[src/rtl/udp_panel_reader_pkg.sv]
// udp_panel_reader_pkg
//   Shared definitions for the LED panel read-back path:
//   - state_t      : reader FSM state encoding (IDLE, FETCH, SEND)
//   - MAX_PIXELS   : largest pixel count per packet (keeps payload <= 1472 B)
//   - pack_pixel   : wire-format pixel word {addr[13:0], R, G, B}, also used
//                    by the panel write path
//   - panel_onehot : panel index (0..5) to one-hot strobe/port pattern
//   - clamp_count  : request count limited to MAX_PIXELS
package udp_panel_reader_pkg;

    typedef enum logic [1:0] {
        ST_IDLE,
        ST_FETCH,
        ST_SEND
    } state_t;

    localparam int unsigned NUM_PANELS = 6;
    localparam int unsigned MAX_PIXELS = 368;

    function automatic logic [31:0] pack_pixel(
        input logic [13:0] addr,
        input logic [5:0]  red,
        input logic [5:0]  green,
        input logic [5:0]  blue
    );
        return {addr, red, green, blue};
    endfunction

    function automatic logic [5:0] panel_onehot(input logic [2:0] panel);
        logic [5:0] oh;
        oh = '0;
        for (int unsigned i = 0; i < NUM_PANELS; i++) begin
            if (panel == i[2:0]) begin
                oh[i] = 1'b1;
            end
        end
        return oh;
    endfunction

    function automatic logic [8:0] clamp_count(input logic [8:0] count);
        return (count > 9'(MAX_PIXELS)) ? 9'(MAX_PIXELS) : count;
    endfunction

endpackage

[src/rtl/udp_panel_reader.sv]
// udp_panel_reader
//   Reads pixels back from the LED panel memories and streams them to the UDP
//   core, one packet per request, 4 bytes per pixel (MSB first) in the
//   {addr[13:0], R, G, B} wire format.
//
// Parameters
//   PORT_MSB    upper byte of the UDP source port
//   RD_LATENCY  cycles from ctrl_rd_en to valid ctrl_rd_data (1..3)
//
// Ports
//   clock, reset            system clock, synchronous active-high reset
//   req_*                   read-back request (valid/ready handshake)
//   ctrl_rd_en/addr/data    panel memory read port (one-hot strobe)
//   udp_sink_*              byte stream + header towards the UDP core
//   busy                    inverse of req_ready
module udp_panel_reader #(
    parameter logic [7:0]  PORT_MSB   = 8'h00,
    parameter int unsigned RD_LATENCY = 1
) (
    input  logic        clock,
    input  logic        reset,
    input  logic        req_valid,
    output logic        req_ready,
    input  logic [2:0]  req_panel,
    input  logic [13:0] req_addr,
    input  logic [8:0]  req_count,
    input  logic [31:0] req_ip,
    input  logic [15:0] req_port,
    output logic [5:0]  ctrl_rd_en,
    output logic [15:0] ctrl_rd_addr,
    input  logic [23:0] ctrl_rd_data,
    output logic        udp_sink_valid,
    output logic        udp_sink_last,
    input  logic        udp_sink_ready,
    output logic [15:0] udp_sink_src_port,
    output logic [15:0] udp_sink_dst_port,
    output logic [31:0] udp_sink_ip_address,
    output logic [15:0] udp_sink_length,
    output logic [31:0] udp_sink_data,
    output logic        busy
);
    import udp_panel_reader_pkg::*;

    state_t      state_q, state_d;
    logic        req_ready_q, req_ready_d;
    logic        busy_q, busy_d;
    logic [2:0]  panel_q, panel_d;
    logic [5:0]  rd_en_q, rd_en_d;
    logic [13:0] rd_cur_addr_q, rd_cur_addr_d;   // address of the outstanding read
    logic [13:0] rd_next_addr_q, rd_next_addr_d; // address of the next read to issue
    logic [8:0]  to_read_q, to_read_d;           // reads not yet issued
    logic [8:0]  to_send_q, to_send_d;           // pixels not yet fully sent
    logic [2:0]  rd_pipe_q, rd_pipe_d;           // tracks read latency
    logic [31:0] word_q, word_d;
    logic [31:0] next_q, next_d;
    logic        next_valid_q, next_valid_d;
    logic [1:0]  byte_idx_q, byte_idx_d;
    logic        valid_q, valid_d;
    logic        last_q, last_d;
    logic [31:0] data_q, data_d;
    logic [15:0] src_port_q, src_port_d;
    logic [15:0] dst_port_q, dst_port_d;
    logic [31:0] ip_q, ip_d;
    logic [15:0] length_q, length_d;

    logic [8:0]  eff_count;
    logic        data_hit;
    logic        handshake;
    logic [31:0] rd_word;
    logic [7:0]  sel_byte;

    // Pad bits of the read data carry no information.
    logic unused_rd_pad;
    assign unused_rd_pad = ^{ctrl_rd_data[23:22], ctrl_rd_data[15:14], ctrl_rd_data[7:6]};

    assign eff_count = clamp_count(req_count);
    assign data_hit  = rd_pipe_q[RD_LATENCY-1];
    assign handshake = valid_q && udp_sink_ready;
    assign rd_word   = pack_pixel(rd_cur_addr_q, ctrl_rd_data[21:16],
                                  ctrl_rd_data[13:8], ctrl_rd_data[5:0]);

    always_comb begin
        state_d        = state_q;
        req_ready_d    = req_ready_q;
        busy_d         = busy_q;
        panel_d        = panel_q;
        rd_en_d        = '0;
        rd_cur_addr_d  = rd_cur_addr_q;
        rd_next_addr_d = rd_next_addr_q;
        to_read_d      = to_read_q;
        to_send_d      = to_send_q;
        rd_pipe_d      = {rd_pipe_q[1:0], |rd_en_q};
        word_d         = word_q;
        next_d         = next_q;
        next_valid_d   = next_valid_q;
        byte_idx_d     = byte_idx_q;
        valid_d        = valid_q;
        src_port_d     = src_port_q;
        dst_port_d     = dst_port_q;
        ip_d           = ip_q;
        length_d       = length_q;

        unique case (state_q)
            ST_IDLE: begin
                // A zero count is accepted and silently dropped.
                if (req_valid && req_ready_q && (eff_count != '0)) begin
                    panel_d        = req_panel;
                    src_port_d     = {PORT_MSB, 2'b00, panel_onehot(req_panel)};
                    dst_port_d     = req_port;
                    ip_d           = req_ip;
                    length_d       = {5'b0, eff_count, 2'b00};
                    rd_en_d        = panel_onehot(req_panel);
                    rd_cur_addr_d  = req_addr;
                    rd_next_addr_d = req_addr + 14'd1;
                    to_read_d      = eff_count - 9'd1;
                    to_send_d      = eff_count;
                    next_valid_d   = 1'b0;
                    req_ready_d    = 1'b0;
                    busy_d         = 1'b1;
                    state_d        = ST_FETCH;
                end
            end

            // Waits for a read already in flight; never issues one itself.
            ST_FETCH: begin
                if (data_hit) begin
                    word_d     = rd_word;
                    byte_idx_d = 2'd0;
                    valid_d    = 1'b1;
                    state_d    = ST_SEND;
                end
            end

            ST_SEND: begin
                if (data_hit) begin
                    next_d       = rd_word;
                    next_valid_d = 1'b1;
                end
                if (handshake) begin
                    // Prefetch the following pixel on the first byte of this one.
                    if ((byte_idx_q == 2'd0) && (to_read_q != '0)) begin
                        rd_en_d        = panel_onehot(panel_q);
                        rd_cur_addr_d  = rd_next_addr_q;
                        rd_next_addr_d = rd_next_addr_q + 14'd1;
                        to_read_d      = to_read_q - 9'd1;
                    end
                    if (byte_idx_q == 2'd3) begin
                        if (to_send_q == 9'd1) begin
                            valid_d      = 1'b0;
                            next_valid_d = 1'b0;
                            req_ready_d  = 1'b1;
                            busy_d       = 1'b0;
                            state_d      = ST_IDLE;
                        end else begin
                            to_send_d  = to_send_q - 9'd1;
                            byte_idx_d = 2'd0;
                            // Prefer the held prefetch, else take data arriving
                            // this cycle; if neither, drop valid and wait.
                            if (next_valid_q) begin
                                word_d       = next_q;
                                next_valid_d = 1'b0;
                            end else if (data_hit) begin
                                word_d       = rd_word;
                                next_valid_d = 1'b0;
                            end else begin
                                valid_d = 1'b0;
                                state_d = ST_FETCH;
                            end
                        end
                    end else begin
                        byte_idx_d = byte_idx_q + 2'd1;
                    end
                end
            end

            default: state_d = ST_IDLE;
        endcase

        unique case (byte_idx_d)
            2'd0:    sel_byte = word_d[31:24];
            2'd1:    sel_byte = word_d[23:16];
            2'd2:    sel_byte = word_d[15:8];
            default: sel_byte = word_d[7:0];
        endcase

        data_d = valid_d ? {24'b0, sel_byte} : '0;
        last_d = valid_d && (byte_idx_d == 2'd3) && (to_send_d == 9'd1);
    end

    always_ff @(posedge clock) begin
        if (reset) begin
            state_q        <= ST_IDLE;
            req_ready_q    <= 1'b1;
            busy_q         <= 1'b0;
            panel_q        <= '0;
            rd_en_q        <= '0;
            rd_cur_addr_q  <= '0;
            rd_next_addr_q <= '0;
            to_read_q      <= '0;
            to_send_q      <= '0;
            rd_pipe_q      <= '0;
            word_q         <= '0;
            next_q         <= '0;
            next_valid_q   <= 1'b0;
            byte_idx_q     <= '0;
            valid_q        <= 1'b0;
            last_q         <= 1'b0;
            data_q         <= '0;
            src_port_q     <= '0;
            dst_port_q     <= '0;
            ip_q           <= '0;
            length_q       <= '0;
        end else begin
            state_q        <= state_d;
            req_ready_q    <= req_ready_d;
            busy_q         <= busy_d;
            panel_q        <= panel_d;
            rd_en_q        <= rd_en_d;
            rd_cur_addr_q  <= rd_cur_addr_d;
            rd_next_addr_q <= rd_next_addr_d;
            to_read_q      <= to_read_d;
            to_send_q      <= to_send_d;
            rd_pipe_q      <= rd_pipe_d;
            word_q         <= word_d;
            next_q         <= next_d;
            next_valid_q   <= next_valid_d;
            byte_idx_q     <= byte_idx_d;
            valid_q        <= valid_d;
            last_q         <= last_d;
            data_q         <= data_d;
            src_port_q     <= src_port_d;
            dst_port_q     <= dst_port_d;
            ip_q           <= ip_d;
            length_q       <= length_d;
        end
    end

    assign req_ready           = req_ready_q;
    assign busy                = busy_q;
    assign ctrl_rd_en          = rd_en_q;
    assign ctrl_rd_addr        = {2'b00, rd_cur_addr_q};
    assign udp_sink_valid      = valid_q;
    assign udp_sink_last       = last_q;
    assign udp_sink_data       = data_q;
    assign udp_sink_src_port   = src_port_q;
    assign udp_sink_dst_port   = dst_port_q;
    assign udp_sink_ip_address = ip_q;
    assign udp_sink_length     = length_q;

endmodule

[config.mk]
export PLATFORM = ihp-sg13g2
export DESIGN_NAME = udp_panel_reader
export DESIGN_NICKNAME = d
export VERILOG_FILES = /design/src/rtl/udp_panel_reader_pkg.sv /design/src/rtl/udp_panel_reader.sv
export SDC_FILE = /design/constraint.sdc
export NUM_CORES = 1
export LEC_CHECK = 0
export BUFFER_PORTS_ARGS = -buffer_cell sg13g2_buf_2
export CORE_AREA = 20 20 221 224
export DETAILED_ROUTE_END_ITERATION = 12
export DIE_AREA = 0 0 241 244
export HOLD_SLACK_MARGIN = 0.02
export PLACE_DENSITY_LB_ADDON = 0.2
export REMOVE_ABC_BUFFERS = 1
export SETUP_SLACK_MARGIN = 0.02
export SYNTH_ARGS = -nofsm -noshare
export SYNTH_HDL_FRONTEND = slang
export SYNTH_SLANG_ARGS = --single-unit
[constraint.sdc]
create_clock -name clock -period 2 [get_ports clock]
set_input_delay 0.3 -clock clock [delete_from_list [all_inputs] [get_ports clock]]
set_output_delay 0.3 -clock clock [all_outputs]
set_load 0.01 [all_outputs]
==> results.json, run 1 <==
{
  "status": "complete, but fails checks",
  "violations": "max-fanout violations",
  "worst_slew_pin_slew_ns": 0.460,
  "timing.fmax_mhz": 567,
  "cts_root_buffer": "buf_8",
  "hp-start": "req_port[1]",
  "fp.dieH_um": 244,
  "cts_tree": "done",
  "finalCritPeriodShare_pct": 88.1,
  "required_ns": 2.24,
  "io_buffers": 190,
  "worstHoldPathType": "input port to flip-flop",
  "r2r_slack_ns": 0.24,
  "syn_avg_cell_area_um2": 15.4,
  "io_pins": 240,
  "antenna_found_initial": 0,
  "antenna_cells": 0,
  "cp_max_fo": 8,
  "internal_power_w": 0.00837,
  "max-cap-violations": 0,
  "wire_per_inst_um": 24.7,
  "initialDrtViolationCount": 492,
  "start_kind": "flip-flop",
  "switching_share_pct": 18.1,
  "grt_pass1_wl_um": 65300,
  "n_fill_cell": 2183,
  "vias": 9528,
  "antenna_left": 0,
  "worst_path_largest_cell_delay_ns": 0.30,
  "ys_ff_latch": 200,
  "hold_depth": 3,
  "overflow": 0,
  "clk_path_buf_depth": 3,
  "drc": 0,
  "place_hpwl_um": 34100,
  "syn2layout_area_growth_pct": 25.6,
  "slew_headroom_pct": 81.7,
  "drt-total-wl_um": 42500,
  "ir_drop_mv": 31.1,
  "netlist_instances": 1246,
  "cts_sinks": 200,
  "p_switching_w": 0.00185,
  "p_leak_nw": 1130,
  "drive_gt1_share_pct": 16.1,
  "metal3_length_um": 19200,
  "multiInputGateArea_um2": 7900,
  "cp_slowest_cell": "or4_1",
  "yosysUniqueCellTypes": 35,
  "clock_latency_ns": 0.37,
  "viasPerCell": 5.54,
  "register_area_um2": 9800,
  "worst-setup-path-type": "flip-flop to flip-flop",
  "critical_path_arrival_ns": 2.00,
  "ys_seq_area_share_pct": 51.2,
  "cts_made_buffers": 49,
  "die-area_um2": 58800,
  "clk_pin_slew_ns": 0.03,
  "groute.usage.overall_pct": 9.45,
  "power_frac_seq_pct": 56.2,
  "firstDrtPassIters": 5,
  "grt_pass1_vias": 9642,
  "cts_setup_buffers": 0,
  "gp_congestion": 0.582,
  "taps": 0,
  "setup_viol": 0,
  "regToRegStartpoint": "to_send_q[1]",
  "htreeDepth": 5,
  "start_util_pct": 47.6,
  "rsz0062_at_grt": "no",
  "clockPowerShare_pct": 35.5,
  "min_to": "udp_sink_dst_port[1]",
  "grt_max_degree": 17,
  "rr_worst_depth": 8,
  "hold_viol": 0,
  "power.total_w": 0.0102,
  "combinationalPowerShare_pct": 8.3,
  "post_cts_resized": 0,
  "row_count": 53,
  "wirelength_metal2_um": 21900,
  "ys.flop_type": "dfrbpq_1",
  "whs_ns": 0.0959,
  "clock_skew_ns": 0.00736,
  "endpoint_kind": "flip-flop",
  "drv_fanout": 1,
  "syn-cell-area_um2": 19100,
  "cp_cell_sequence": "or4_1, nor4_2, or3_1, and2_1, buf_8, buf_1, a22oi_1, a21oi_1",
  "cpLargestDelayFamily": "simple AND/OR/NAND/NOR gates",
  "die_x_um": 241,
  "wl_metal4_um": 1340,
  "yosysWarnings": 1,
  "min_period_ns": 1.76,
  "coreArea_um2": 40200,
  "worst-path-buf-inv": 2,
  "nets": 1817,
  "hold_buffers": 0,
  "worstReg2RegEnd": "word_q[1]",
  "maxSlewViolCount": 0,
  "p_per_area_nw_per_um2": 425
}
power groups by stage:
stage | registers [W] | logic (W) | clock network (W)
after floorplan | 0.00579 | 0.000412 | 0
after global placement | 0.00579 | 0.000822 | 0
after detailed placement | 0.00580 | 0.000831 | 0
after CTS | 0.00575 | 0.000836 | 0.00368
after global routing | 0.00576 | 0.000944 | 0.00385
final | 0.00575 | 0.000845 | 0.00363
per-layer routing:
layer	global-route usage, %	up-vias	share of wire (%)
Metal3	15.1	227	45
Metal4	0.196	0	3.1
Metal1	-	5067	-
Metal2	23.5	4234	52
Metal5	0	-	0
tightest hold or removal path, cell delays in order:
cell     delay [ns]
buf_2          0.06
nand2_1        0.03
a21oi_1        0.05
cell usage after synthesis (18+ instances only):
cell | instances | area share (%)
a21oi_1 | 180 | 8.5
a221oi_1 | 21 | 1.6
a22oi_1 | 47 | 2.7
and2_1 | 41 | 1.9
buf_1 | 110 | 4.2
buf_2 | 21 | 1.0
dfrbpq_1 | 200 | 51
inv_1 | 32 | 0.91
mux2_1 | 20 | 1.9
nand2_1 | 246 | 9.3
nand2b_1 | 18 | 0.85
nand3_1 | 31 | 1.5
nor2_1 | 84 | 3.2
nor3_1 | 32 | 1.5
o21ai_1 | 60 | 2.8
per-stage QoR:
stage	cells	TNS (ns)	cell area, µm²	setup slack, ns	utilization (%)
2_1_floorplan	1341	-66.47	19600	-0.903	-
5_1_grt	1721	0	24000	0.0661	59.8
3_3_place_gp	1664	0	22500	0.169	55.9
3_5_place_dp	1664	0	22500	0.139	55.9
6_report	1721	0	24000	0.237	59.8
4_1_cts	1721	0	24000	0.245	59.8
layout by cell type, fill, tap and decap left out:
| master | count |
|---|---|
| xor2_1 | 3 |
| or2_1 | 11 |
| buf_1 | 107 |
| buf_8 | 40 |
| dfrbpq_1 | 200 |
| nor2_1 | 84 |
| and3_1 | 4 |
| or4_1 | 2 |
| nor3_1 | 32 |
| xnor2_1 | 3 |
| buf_16 | 16 |
| nand3_1 | 31 |
| tielo | 43 |
| and4_1 | 3 |
| buf_4 | 2 |
| nand4_1 | 11 |
| nor4_1 | 9 |
| or3_1 | 3 |
| nor4_2 | 5 |
| a21oi_1 | 180 |
| nand2_2 | 2 |
| nor2_2 | 4 |
| nand3b_1 | 6 |
| a21o_1 | 11 |
| a221oi_1 | 21 |
| mux2_1 | 20 |
| nand2b_1 | 18 |
| o21ai_1 | 60 |
| tiehi | 200 |
| nand2_1 | 246 |
| inv_1 | 40 |
| nor2b_1 | 8 |
| a22oi_1 | 47 |
| buf_2 | 207 |
| and2_1 | 41 |
| nor3_2 | 1 |
registers in the layout (all words and copies together), names as in the netlist, 8 cells and up:
| register | cells |
|---|---|
| next_q | 32 |
| rd_cur_addr_q | 14 |
| rd_next_addr_q | 14 |
| to_read_q | 9 |
| to_send_q | 9 |
| udp_sink_data | 8 |
| udp_sink_dst_port | 16 |
| udp_sink_ip_address | 32 |
| udp_sink_length | 9 |
| word_q | 32 |
worst max-delay path by stage:
stage / start / to / slack [ns] / depth (start not counted)
CTS: to_send_q[1] / word_q[1] / 0.25 / 8
floorplan: state_q[1] / udp_sink_data[7] / -0.90 / 6
global route: state_q[0] / rd_next_addr_q[10] / 0.07 / 9
detailed placement: udp_sink_ready / udp_sink_data[0] / 0.14 / 8
global placement: udp_sink_ready / udp_sink_data[1] / 0.17 / 8
finish: to_send_q[1] / word_q[1] / 0.24 / 8
area by class of cell:
class,instances,share of cell area [%]
clock buffers,49,6.26
clock inverters,8,0.181
inverters,32,0.725
multi-input cells,866,32.9
flip-flops and latches,200,40.8
tie cells,243,7.34
repair buffers,323,11.9
logic make-up after synthesis:
kind of cell | Yosys count | share of synthesized area, %
buffers and inverters | 178 | 7.41
other | 2 | 0.0759
and+or+nand+nor | 521 | 22.6
xor gates and xnor gates | 6 | 0.455
DFF | 200 | 51.2
AOI/OAI and AO/OA | 319 | 16.4
muxes | 20 | 1.90
(Power assumes the default switching activity.)
==> inputs of run 2 (changes only) <==
- clock period: 2 -> 1.4 ns (I/O delays scaled with it)
==> run 2 against run 1 <==
The flow finishes with violations (max-fanout violations, negative setup slack). Critical endpoint is now udp_sink_last. Die area stayed put. Combinational power is 93% higher. Non-clock buffer count grew 263. Sequential share of layout area down 5.4 points. Setup slack got worse by 0.39 ns. Critical path depth rose by 2.
==> results.json, run 2 (synthesis results as in run 1) <==
{
  "max-cap-violations": 0,
  "finalCritPeriodShare_pct": 111,
  "r2r_slack_ns": -0.15,
  "hold_viol": 0,
  "final_area_um2": 27800,
  "viasPerCell": 5.48,
  "cp_max_fo": 6,
  "grt_pass1_wl_um": 73200,
  "maxSlewViolCount": 0,
  "clock_skew_ns": 0.0138,
  "groute.usage.overall_pct": 10.5,
  "cts_root_buffer": "buf_8",
  "dpl_cell_area_um2": 23700,
  "start_util_pct": 47.6,
  "rsz0062_at_grt": "yes",
  "syn2layout_area_growth_pct": 45.1,
  "io_pins": 240,
  "setup_viol": 30,
  "clk_path_buf_depth": 3,
  "ir_drop_mv": 36.6,
  "grt_pass1_vias": 10861,
  "drc": 0,
  "p_per_area_nw_per_um2": 543,
  "drive_gt1_share_pct": 22.3,
  "initialDrtViolationCount": 746,
  "violations": "max-fanout violations, negative setup slack",
  "worstHoldPathType": "input port to flip-flop",
  "post-place-cells": 1796,
  "cts_sinks": 200,
  "clk_pin_slew_ns": 0.03,
  "die_x_um": 241,
  "overflow": 0,
  "critical_path_arrival_ns": 1.78,
  "nets": 2080,
  "slew_headroom_pct": 89.4,
  "hold_depth": 2,
  "p_leak_nw": 973,
  "antenna_cells": 0,
  "final_cell_mix": "buf_2, nand2_1, buf_1",
  "worstReg2RegEnd": "udp_sink_last",
  "min_to": "udp_sink_dst_port[1]",
  "start_kind": "flip-flop",
  "firstDrtPassIters": 5,
  "min_period_ns": 1.55,
  "io_buffers": 190,
  "drt-total-wl_um": 49000,
  "coreArea_um2": 40200,
  "die-area_um2": 58800,
  "rr_worst_depth": 10,
  "grt_max_degree": 17,
  "fp.dieH_um": 244,
  "timing.fmax_mhz": 643,
  "wire_per_inst_um": 24.7,
  "clock_latency_ns": 0.38,
  "setup_ws_ns": -0.154,
  "regToRegStartpoint": "state_q[1]",
  "final_cells": 1984,
  "antenna_found_initial": 0,
  "worst-setup-path-type": "flip-flop to flip-flop",
  "status": "complete, but fails checks",
  "htreeDepth": 5,
  "cts_tree": "done",
  "place_hpwl_um": 35800,
  "vias": 10877,
  "cts_made_buffers": 49,
  "hp-start": "reset",
  "endpoint_kind": "flip-flop",
  "row_count": 53,
  "gp_congestion": 0.586,
  "taps": 0,
  "final_common_cell": "buf_2",
  "antenna_left": 0,
  "required_ns": 1.63,
  "drv_fanout": 1,
  "worst_slew_pin_slew_ns": 0.265
}
==> run 2: worst max path at each step <==
stage	startpoint	endpoint	cells past startpoint
after floorplan	state_q[1]	udp_sink_data[7]	6
after global placement	udp_sink_ready	word_q[24]	9
after detailed placement	udp_sink_ready	word_q[29]	9
after CTS	to_send_q[4]	udp_sink_data[0]	11
after global routing	state_q[1]	udp_sink_last	10
final	state_q[1]	udp_sink_last	10
==> run 2: critical path, cell delays in order, from the launching register on <==
cell	delay, ns
dfrbpq_2	0.20
nor2b_2	0.14
buf_8	0.10
buf_16	0.07
nand3_1	0.11
buf_2	0.15
o21ai_1	0.10
o21ai_1	0.08
o21ai_1	0.15
nand4_1	0.18
nor4_2	0.13
==> run 2: routing by layer <==
metal | vias to the layer above | wire (µm) | track usage (%)
Metal1 | 5601 | - | -
Metal2 | 4915 | 25800 | 26.7
Metal3 | 361 | 21200 | 16.5
Metal4 | 0 | 2020 | 0.211
Metal5 | - | 0 | 0
==> run 2: area by class of cell <==
class,instances,area [µm²]
tie cells,243,1760
repair buffers,586,6230
inverters,32,174
multi-input cells,866,8240
clock inverters,8,43.5
flip-flops and latches,200,9810
fillers,1919,12400
clock buffers,49,1500
==> run 2: power breakdown <==
part           total, W  internal (W)  switching, W
registers       0.00821       0.00807      0.000133
logic           0.00163      0.000751      0.000877
clock network   0.00524       0.00341       0.00183
==> run 2: what timing repair did <==
item,in CTS,in global routing
hold buffers,68,1
setup buffers,34,36
setup endpoints to repair,145,151
resized for setup,57,111
hold endpoints to repair,78,1
cloned,0,0
pin swaps,40,89
==> run 2: stage by stage <==
| step | hold WS, ns | setup TNS (ns) | power, W | setup slack [ns] | util [%] |
|---|---|---|---|---|---|
| final | 0.0857 | -1.68 | 0.0151 | -0.154 | 69.1 |
| after global routing | 0.0714 | -5.97 | 0.0155 | -0.229 | 69.1 |
| after CTS | 0.0276 | -1.30 | 0.0150 | -0.0783 | 67.0 |
| after detailed placement | 0.290 | -14.32 | 0.00958 | -0.268 | 59.0 |
| after global placement | 0.281 | -13.29 | 0.00955 | -0.251 | 59.0 |
| after floorplan | 0.263 | -174.22 | 0.00887 | -1.50 | - |
==> inputs of run 3 (changes only) <==
- MAX_ROUTING_LAYER: unset -> Metal4
- clock period: 1.4 -> 1.54 ns (I/O delays scaled with it)
==> run 3 against run 2 <==
The flow still finishes with violations (max-fanout violations, negative setup slack). Highest routed layer unchanged. Non-clock buffer count down 101. Flip-flop and latch count unchanged. Via count down 5.2%. Combinational power down 19%.
==> results.json, run 3 (synthesis results as in run 1) <==
{
  "metal3_length_um": 20300,
  "antenna_left": 0,
  "groute.usage.overall_pct": 14.2,
  "firstDrtPassIters": 4,
  "clock_latency_ns": 0.38,
  "die-area_um2": 58800,
  "min_period_ns": 1.57,
  "n_fill_cell": 2019,
  "coreArea_um2": 40200,
  "initialDrtViolationCount": 565,
  "finalCritPeriodShare_pct": 102,
  "cts_sinks": 200,
  "taps": 0,
  "wirelength_metal2_um": 24600,
  "viasPerCell": 5.48,
  "required_ns": 1.77,
  "worst_path_largest_cell_delay_ns": 0.25,
  "cts_made_buffers": 49,
  "cp_max_fo": 6,
  "antenna_found_initial": 0,
  "final_cell_mix": "nand2_1, buf_2, tiehi",
  "cp_slowest_cell": "or4_1",
  "grt_pass1_wl_um": 70500,
  "violations": "max-fanout violations, negative setup slack",
  "critical_path_arrival_ns": 1.80,
  "drive_gt1_share_pct": 18.4,
  "worst-setup-path-type": "flip-flop to flip-flop",
  "place_hpwl_um": 35000,
  "post-place-cells": 1749,
  "timing.fmax_mhz": 637,
  "io_pins": 240,
  "cpMostUsedCell": "o21ai_1",
  "r2r_slack_ns": -0.03,
  "whs_ns": 0.0405,
  "clk_pin_slew_ns": 0.03,
  "endpoint_kind": "flip-flop",
  "rr_worst_depth": 10,
  "worstHoldPathType": "input port to flip-flop",
  "drc": 0,
  "worst-path-buf-inv": 3,
  "io_buffers": 190,
  "regToRegStartpoint": "to_send_q[4]",
  "start_util_pct": 47.6,
  "rsz0062_at_grt": "yes",
  "maxSlewViolCount": 0,
  "clk_path_buf_depth": 3,
  "clock_skew_ns": 0.0126,
  "antenna_cells": 0,
  "power.total_w": 0.0135,
  "cp_cell_sequence": "or4_1, nor4_2, buf_2, o21ai_1, buf_4, buf_8, a22oi_1, o21ai_1, a22oi_1, o21ai_1",
  "wire_per_inst_um": 24.8,
  "status": "complete, but fails checks",
  "p_per_area_nw_per_um2": 515,
  "hp-start": "req_port[5]",
  "syn2layout_area_growth_pct": 37.1,
  "final_util_pct": 65.3,
  "hold_viol": 0,
  "final_area_um2": 26200,
  "setup_viol": 1,
  "p_leak_nw": 1040,
  "gp_congestion": 0.741,
  "fp.dieH_um": 244,
  "cts_root_buffer": "buf_8",
  "routed.top_layer": "Metal4",
  "drt-total-wl_um": 46700,
  "nets": 1979,
  "max-cap-violations": 0,
  "slew_headroom_pct": 87.7,
  "htreeDepth": 5,
  "final_cells": 1883,
  "start_kind": "flip-flop",
  "cts_tree": "done",
  "wl_metal4_um": 1740,
  "min_to": "udp_sink_dst_port[5]",
  "ir_drop_mv": 18.4,
  "overflow": 0,
  "worst_slew_pin_slew_ns": 0.309,
  "die_x_um": 241,
  "dpl_cell_area_um2": 23400,
  "drv_fanout": 1,
  "final_common_cell": "nand2_1",
  "setup_ws_ns": -0.0297,
  "cpLargestDelayFamily": "compound AO/OA/AOI/OAI gates",
  "grt_max_degree": 17,
  "vias": 10310,
  "grt_pass1_vias": 10443,
  "row_count": 53,
  "hold_depth": 3,
  "worstReg2RegEnd": "udp_sink_data[1]"
}
[run 3: cell types whose count changed in the layout (fill, tap and decap cells not counted), moves of 5 or more]
cell / previous run / this run
nor3_2: 12 / 3
a21oi_1: 163 / 178
nand2_2: 11 / 6
buf_8: 69 / 50
nor3_1: 21 / 30
buf_1: 206 / 166
buf_2: 250 / 221
nand2_1: 237 / 242
dlygate4sd3_1: 69 / 61
a21oi_2: 17 / 2
[run 3: routing by layer]
metal	global-route usage (%)	vias up
Metal1	-	5406
Metal2	25.9	4643
Metal3	15.8	261
Metal4	0.346	0
Metal5	-	-
[run 3: through the flow]
| step | setup slack (ns) | setup TNS [ns] |
|---|---|---|
| 4_1_cts | -0.0403 | -0.0668 |
| 3_3_place_gp | -0.116 | -2.11 |
| 3_5_place_dp | -0.158 | -3.69 |
| 6_report | -0.0297 | -0.0297 |
| 2_1_floorplan | -1.36 | -146.52 |
| 5_1_grt | -0.0788 | -0.781 |
[run 3: power breakdown]
| part | total [W] | switching, W | internal, W |
|---|---|---|---|
| combinational | 0.00132 | 0.000740 | 0.000584 |
| sequential | 0.00746 | 0.000118 | 0.00734 |
| clock | 0.00472 | 0.00162 | 0.00310 |
| total | 0.0135 | 0.00248 | 0.0110 |
[run 3: how the worst max path moves through the flow]
| stage | from | end | slack [ns] | depth (start not counted) |
|---|---|---|---|---|
| 2_1_floorplan | state_q[1] | udp_sink_data[7] | -1.36 | 6 |
| 3_5_place_dp | udp_sink_ready | word_q[26] | -0.16 | 9 |
| 6_report | to_send_q[4] | udp_sink_data[1] | -0.03 | 10 |
| 3_3_place_gp | udp_sink_ready | word_q[24] | -0.12 | 9 |
| 5_1_grt | state_q[1] | udp_sink_data[3] | -0.08 | 12 |
| 4_1_cts | to_send_q[4] | udp_sink_data[1] | -0.04 | 10 |
[run 3: repair_timing]
item | CTS | global route
pin swaps | 8 | 23
setup buffers | 6 | 10
gates resized for setup | 20 | 23
hold buffers | 53 | 8
setup endpoints to repair | 72 | 91
endpoints found under the hold margin | 61 | 8
[run 3: final cells by class]
cell class	instances	area, µm²	share of cell area, %
Clock buffer	49	1500	5.73
Clock inverter	8	43.5	0.166
Inverter	32	174	0.664
Multi-Input combinational cell	866	8030	30.6
Sequential cell	200	9800	37.4
Tie cell	243	1760	6.72
Timing Repair Buffer	485	4930	18.8
[run 3: worst min-delay path: cells and delay by family]
family | cells | cell delay (ns)
buf+inv | 1 | 0.06
simple gates | 1 | 0.03
compound gates | 1 | 0.05
